<file path="src/rtl/branch_target_buffer.sv">
// Direct-mapped branch target buffer with a serialized update path.
//
// Lookup is purely combinational against the table contents as of the last
// clock edge. Updates from the execute stage are accepted in IDLE, then walk
// through READ (current counter offered to the external 2-bit counter FSM)
// and WRITE (returned counter, and target if needed, written back).
//
// Ports:
//   btb_clk, btb_rst              clock, asynchronous active-high reset
//   btb_fetch_pc                  fetch PC to look up
//   btb_hit / btb_predict_taken   lookup result and predicted direction
//   btb_predicted_target          stored target on hit, zero otherwise
//   btb_update_valid/ready        resolved-branch handshake (ready only in IDLE)
//   btb_update_pc/taken/target    resolved branch information
//   btb_flush                     synchronous invalidate-all, aborts updates
//   btb_fsm_branch_taken          direction offered to the counter FSM (READ)
//   btb_fsm_current_prediction    counter offered to the counter FSM (READ)
//   btb_fsm_new_prediction        updated counter from the FSM (used in WRITE)
module branch_target_buffer #(
    parameter int BTB_INDEX_BITS = 4
) (
    input  logic        btb_clk,
    input  logic        btb_rst,
    input  logic [31:0] btb_fetch_pc,
    output logic        btb_hit,
    output logic        btb_predict_taken,
    output logic [31:0] btb_predicted_target,
    input  logic        btb_update_valid,
    output logic        btb_update_ready,
    input  logic [31:0] btb_update_pc,
    input  logic        btb_update_taken,
    input  logic [31:0] btb_update_target,
    input  logic        btb_flush,
    output logic        btb_fsm_branch_taken,
    output logic [1:0]  btb_fsm_current_prediction,
    input  logic [1:0]  btb_fsm_new_prediction
);

    localparam int ENTRIES = 1 << BTB_INDEX_BITS;
    localparam int TAG_W   = 30 - BTB_INDEX_BITS;

    typedef enum logic [1:0] {
        IDLE,
        READ,
        WRITE
    } state_t;

    state_t state;

    logic [ENTRIES-1:0] valid_mem;
    logic [TAG_W-1:0]   tag_mem    [ENTRIES];
    logic [31:0]        target_mem [ENTRIES];
    logic [1:0]         ctr_mem    [ENTRIES];

    // Update data captured at the accept edge
    logic [BTB_INDEX_BITS-1:0] upd_index;
    logic [TAG_W-1:0]          upd_tag;
    logic                      upd_taken;
    logic [31:0]               upd_target;
    logic                      upd_hit;

    logic [BTB_INDEX_BITS-1:0] fetch_index;
    logic [TAG_W-1:0]          fetch_tag;
    logic [BTB_INDEX_BITS-1:0] in_index;
    logic [TAG_W-1:0]          in_tag;
    logic                      in_hit;
    logic                      unused_pc_bits;

    assign fetch_index = btb_fetch_pc[BTB_INDEX_BITS+1:2];
    assign fetch_tag   = btb_fetch_pc[31:BTB_INDEX_BITS+2];
    assign in_index    = btb_update_pc[BTB_INDEX_BITS+1:2];
    assign in_tag      = btb_update_pc[31:BTB_INDEX_BITS+2];
    assign in_hit      = valid_mem[in_index] && (tag_mem[in_index] == in_tag);

    // Byte offset within the instruction word plays no part in indexing
    assign unused_pc_bits = ^{btb_fetch_pc[1:0], btb_update_pc[1:0]};

    assign btb_hit              = valid_mem[fetch_index] && (tag_mem[fetch_index] == fetch_tag);
    assign btb_predict_taken    = btb_hit && ctr_mem[fetch_index][1];
    assign btb_predicted_target = btb_hit ? target_mem[fetch_index] : '0;
    assign btb_update_ready     = (state == IDLE);

    always_ff @(posedge btb_clk or posedge btb_rst) begin
        if (btb_rst) begin
            state                      <= IDLE;
            valid_mem                  <= '0;
            for (int unsigned i = 0; i < ENTRIES; i++) begin
                tag_mem[i]    <= '0;
                target_mem[i] <= '0;
                ctr_mem[i]    <= 2'b01;
            end
            upd_index                  <= '0;
            upd_tag                    <= '0;
            upd_taken                  <= 1'b0;
            upd_target                 <= '0;
            upd_hit                    <= 1'b0;
            btb_fsm_branch_taken       <= 1'b0;
            btb_fsm_current_prediction <= 2'b00;
        end else if (btb_flush) begin
            // Flush beats both a pending accept and a pending WRITE; counters
            // and targets are deliberately left in place.
            state                      <= IDLE;
            valid_mem                  <= '0;
            btb_fsm_branch_taken       <= 1'b0;
            btb_fsm_current_prediction <= 2'b00;
        end else begin
            case (state)
                IDLE: begin
                    if (btb_update_valid) begin
                        upd_index  <= in_index;
                        upd_tag    <= in_tag;
                        upd_taken  <= btb_update_taken;
                        upd_target <= btb_update_target;
                        upd_hit    <= in_hit;
                        // FSM-facing outputs are registered so they are
                        // already valid throughout READ.
                        btb_fsm_branch_taken       <= btb_update_taken;
                        btb_fsm_current_prediction <= in_hit ? ctr_mem[in_index] : 2'b01;
                        state <= READ;
                    end
                end
                READ: begin
                    btb_fsm_branch_taken       <= 1'b0;
                    btb_fsm_current_prediction <= 2'b00;
                    state                      <= WRITE;
                end
                WRITE: begin
                    if (upd_hit) begin
                        ctr_mem[upd_index] <= btb_fsm_new_prediction;
                        if (upd_taken) begin
                            target_mem[upd_index] <= upd_target;
                        end
                    end else if (upd_taken) begin
                        valid_mem[upd_index]  <= 1'b1;
                        tag_mem[upd_index]    <= upd_tag;
                        target_mem[upd_index] <= upd_target;
                        ctr_mem[upd_index]    <= btb_fsm_new_prediction;
                    end
                    state <= IDLE;
                end
                default: state <= IDLE;
            endcase
        end
    end

endmodule
</file>
<file path="config.mk">
export PLATFORM = asap7
export DESIGN_NAME = branch_target_buffer
export DESIGN_NICKNAME = d
export VERILOG_FILES = /design/src/rtl/branch_target_buffer.sv
export SDC_FILE = /design/constraint.sdc
export NUM_CORES = 2
export LEC_CHECK = 0
export BUFFER_PORTS_ARGS = -buffer_cell BUFx2_ASAP7_75t_R
export CAP_MARGIN = 25
export CORE_ASPECT_RATIO = 0.5
export CORE_MARGIN = 1.5
export CORE_UTILIZATION = 70
export CORNER = WC
export CTS_BUF_LIST = BUFx8_ASAP7_75t_R
export DETAILED_ROUTE_END_ITERATION = 10
export GPL_ROUTABILITY_DRIVEN = 0
export PLACE_DENSITY = 0.95
export SYNTH_ARGS = -nofsm -noshare
export SYNTH_HDL_FRONTEND = slang
export SYNTH_SLANG_ARGS = --single-unit
</file>
<file path="constraint.sdc">
# times in ps, capacitances in fF
create_clock -name btb_clk -period 11800 [get_ports btb_clk]
set_input_delay 1770 -clock btb_clk [delete_from_list [all_inputs] [get_ports btb_clk]]
set_output_delay 1770 -clock btb_clk [all_outputs]
set_load 0.5 [all_outputs]
</file>
# [Word-level counts from Yosys, hierarchy flattened]
# Index checks and enable logic that the tools add are counted.
# Widths: inputs -> output; s select.
[op_classes] reduce_logical=16 bitwise_logic=6 muxes=47 eq_ne=6 order_cmp=8
[ops] operator="$bwmux 512" count=1
[ops] operator="$bwmux 416" count=1
[ops] operator="$bmux 26 s4" count=2
[ops] operator="$mux 32" count=6
[ops] operator="$mux 26" count=5
[ops] operator="$bmux 32 s4" count=1
[ops] operator="$demux 32 s4" count=1
[ops] operator="$demux 26 s4" count=1
[ops] operator="$mux 16" count=4
[ops] operator="$eq 26x26->1" count=2
[ops] operator="$bwmux 32" count=1
[ops] operator="$mux 2" count=10
[ops] operator="$bmux 2 s4" count=2
[ops] operator="$or 16x16->16" count=1
[ops] operator="$ge 5x5->1 const B" count=3
[ops] operator="$lt 4x5->1 const B" count=3
[ops] operator="$not 4->5" count=3
[ops] operator="$reduce_and 3->1" count=4
[ops] operator="$bmux 1 s4" count=2
[ops] operator="$demux 2 s4" count=1
[ops] operator="$pmux 2 s2" count=2
[ops] operator="$reduce_bool 2->1" count=3
[ops] operator="$logic_and 1x1->1" count=5
[ops] operator="$lt 5x1->1 const B" count=1
[ops] operator="13 further kinds" count=18
[word_totals] reg_bits=1045 wordCells=140

# [Logic depth before layout (Yosys ltp)]
[logic_depth] ltp_word=10 mapped_depth=12 mapped_depth_nobuf=8

# [Worst setup path after synthesis]
# No wires, ideal clock.
[synth_path] kind="input -> output" from="in btb_fetch_pc[3]" to="out btb_predicted_target[10]" stages=11 required_time_ps=10030.0 arrival_ps=2266.3 setup_slack_ps=7763.7 n_path_buf=4 path_cell_list="BUFx6f BUFx3 BUFx2 OA211x2 OR3x1 AND3x1 NOR2x1 XOR2x1 AND4x1 BUFx2 AND5x2"
[synth_between] elab_chain_len=7 elab_cells_between_ends=12 cone_classes="eq/ne: 1; mux: 9; bitwise: 1; reduce/logical: 1"
[synth_rtl] item="start: declaration" line_no="24" source="input logic [31:0] btb_fetch_pc,"
[synth_rtl] item="$not 4->5 (not written as such)" line_no="78, 80"
[synth_rtl] item="$bmux 26 s4" line_no="78" source="assign btb_hit = valid_mem[fetch_index] && (tag_mem[fetch_index] == fetch_tag);"
[synth_rtl] item="$mux 26 (not written as such) (2 in a row)" line_no="78"
[synth_rtl] item="$eq 26x26->1" line_no="78"
[synth_rtl] item="$logic_and 1x1->1" line_no="78"
[synth_rtl] item="$mux 32 (*)" line_no="80" source="assign btb_predicted_target = btb_hit ? target_mem[fetch_index] : '0;"
[synth_rtl] item="end: declaration" line_no="27" source="output logic [31:0] btb_predicted_target,"
# Every way passes the cells marked *; elsewhere a longest branch is shown, timed or not. The select of a mux whose other input is x is not followed.

# [Final worst setup path]
[layout_path] from="in btb_fetch_pc[2]" to="out btb_predicted_target[19]"
# Same word-level chain as after synthesis.

==> flow_metrics.env <==
export IMPL_run_status="completed"
export IMPL_insertion_delay_ps=153
export IMPL_worstMarginPinSlew_ps=298
export IMPL_postSynth_asyncResetShare=1.00
export IMPL_clock_skew_ps=11.8
export IMPL_area_delta_synth_final_pct=6.10
export IMPL_die_w_um=53.9
export IMPL_setup_ws_ps=7239
export IMPL_antenna_cells=0
export IMPL_dp_final_hpwl_mm=14.1
export IMPL_rows=93
export IMPL_fmax_mhz=219
export IMPL_whs_ps=83.4
export IMPL_hold_viol_final=0
export IMPL_critical_path_slowest_cell="BUFx5"
export IMPL_ys_warn_count=1
export IMPL_critPathLaunchType="primary input"
export IMPL_portBuffers=136
export IMPL_wl_per_cell_um=3.05
export IMPL_die_area_mm2=0.00153
export IMPL_drv_cap=0
export IMPL_period_needed_ps=4561
export IMPL_crit_chain="BUFx8, BUFx5, BUFx5, NAND2x1, OA211x2, OA21x2, OAI21x1, AO21x1, AND4x1, AND5x2, BUFx2, AND5x1, BUFx2"
export IMPL_min_period_over_period=0.387
export IMPL_timing_final_setup_violations=0
export IMPL_htreeDepth=3
export IMPL_required_ps=10030
export IMPL_synth_ff_type="DFFASRHQNx1"
export IMPL_groute_usage_overall=0.180
export IMPL_critPathLaunch="btb_fetch_pc[2]"
export IMPL_start_util=0.710
export IMPL_max_stage_delay_ps=147
export IMPL_fp_dieH_um=28.4
export IMPL_synth_commonest_cells="DFFASRHQNx1 (1045), NAND2x1 (1021), AOI21x1 (684)"
export IMPL_ys_types=42
export IMPL_r2r_start="state[1]$_DFFE_PP0P_"
export IMPL_dp_slack_ps=7295
export IMPL_viasPerCell=8.92
export IMPL_post_place_cells=7528
export IMPL_maxSlewViolCount=0
export IMPL_final_cell_area_um2=961
export IMPL_place_area_um2=934
export IMPL_cts_tree="built"
export IMPL_hold_start="target_mem[136]$_DFFE_PP0P_"
export IMPL_powerDensity_mw_per_mm2=206
export IMPL_power_total_mw=0.198
export IMPL_ys_ff_latch=1045
export IMPL_layout_nets=7463
export IMPL_utilization=0.753
export IMPL_layout_drive_gt1_share=0.257
export IMPL_cp_max_fo=77
export IMPL_clkTransAtPathRegs_ps=24
export IMPL_slew_limit_headroom=0.0673
export IMPL_m2_length_mm=5.59
export IMPL_fin_setup_tns_ps=0
export IMPL_synth_most_common_cell="DFFASRHQNx1"
export IMPL_cts_buffer_depth=3
export IMPL_via_count=68900
export IMPL_layout_cells_non_filler=7723
export IMPL_clock_sinks=1045
export IMPL_netlist_top_cells_area="DFFASRHQNx1 (44%), NAND2x1 (9.9%), AOI21x1 (8.8%)"
export IMPL_wl_m3_mm=11.5
export IMPL_route_m4_wl_mm=5.54
export IMPL_worstSetupPathType="primary input to output port"
export IMPL_drc=0
export IMPL_rsz0062_at_grt="no"
export IMPL_cts_setup_buffers=0
export IMPL_fill_cells=5697
export IMPL_peakVddDrop_mv=0.108
export IMPL_ios=141
export IMPL_grt_overflow_total=0
export IMPL_arrival_ps=2791
export IMPL_grt_pass1_wl_mm=34.8
export IMPL_drt_wl_total_mm=23.6
export IMPL_hold_path_class="register to register"
export IMPL_core_area_mm2=0.00128
export IMPL_grt_pass1_vias=60600
export IMPL_postRouteAntennaNets=0
export IMPL_grt_max_degree=105
export IMPL_p_leak_nw=9200
export IMPL_numCtsBuffers=111
export IMPL_r2r_setup_slack_ps=10982
export IMPL_synth_cells=6582
export IMPL_holdBufCountCts=0
export IMPL_drtPass1Iterations=5
export IMPL_yosysSeqAreaShare=0.437
export IMPL_syn_area_per_cell_um2=0.138
export IMPL_cp_end_kind="output port"
export IMPL_cts_resized=0
export IMPL_drt_iter0_drc=2583
export IMPL_syn_area_um2=906
export IMPL_root_buffer="BUFx8"
export IMPL_yosysTopAreaCell="DFFASRHQNx1"
export IMPL_synth_top_area_share=0.437
## cells in the final DEF, fill, tap and decap left out, types with 13 or more instances in the layout
cell type and n:
BUFx3 18, TIEHIx1 1045, INVx1 572, BUFx5 42, OR2x2 49, AND5x1 30
AND4x1 21, AO21x1 131, AND5x2 13, OA33x2 14, AND3x1 469, NOR2x1 83
OR3x1 302, OA21x2 452, BUFx2 181, OA211x2 633, NAND2x1 1021, OAI21x1 58
DFFASRHQNx1 1045, BUFx8 140, AND2x2 317, AOI21x1 684, OR4x1 17
## worst max-delay path, delay by kind of cell
family,cells,cell delay [ps]
AO/OA/AOI/OAI,4,185
AND/OR/NAND/NOR,4,251
buffers and inverters,5,476
## cell families after synthesis
logic type      after synthesis  synth area share
compound gates             2015             0.251
buf+inv                    1170            0.0786
simple gates               2343             0.232
xor+xnor                      8           0.00143
flops                      1045             0.437
other cells                   1         0.0000483
## registers in the layout, summed over array words and instances, names as in the netlist
register	cells
btb_fsm_branch_taken	1
btb_fsm_current_prediction	2
ctr_mem	32
state	2
tag_mem	416
target_mem	512
upd_hit	1
upd_index	4
upd_tag	26
upd_taken	1
upd_target	32
valid_mem	16
## path summary, 6_finish.rpt
path                            depth (start not counted)                           to
max in group asynchronous                               5     tag_mem[402]$_DFFE_PP0P_
worst min-delay path                                    1  target_mem[136]$_DFFE_PP0P_
worst min register to register                          1  target_mem[136]$_DFFE_PP0P_
worst max register to register                          8  target_mem[108]$_DFFE_PP0P_
min in group asynchronous                               2  target_mem[477]$_DFFE_PP0P_
worst max-delay path                                   13     btb_predicted_target[19]
## power breakdown
part	switching, mW	internal, mW
logic	0.0185	0.0168
registers	0.0102	0.0831
clock network	0.0293	0.0312
total	0.0579	0.131
## layout make-up
| cell class | instances | area [µm²] | share of cell area |
|---|---|---|---|
| tie | 1045 | 45.7 | 0.0476 |
| clock buffer | 136 | 23.8 | 0.0248 |
| tap | 281 | 8.19 | 0.00853 |
| inverter | 534 | 23.7 | 0.0246 |
| multi-input combinational | 4366 | 438 | 0.456 |
| sequential | 1045 | 396 | 0.412 |
| clock inverter | 59 | 2.97 | 0.00310 |
| timing repair buffer | 257 | 22.1 | 0.0230 |
## per-layer routing
metal / track usage / vias up / part of all wire
M1: - / 22900 / -
M2: 0.407 / 36400 / 0.24
M3: 0.371 / 8659 / 0.49
M4: 0.0696 / 845 / 0.23
M5: 0.0407 / 45 / 0.038
M6: 0.0000395 / 6 / 0.0020
M7: 0.000514 / - / 0.00042
No activity file was read; power rests on OpenSTA's default activity.
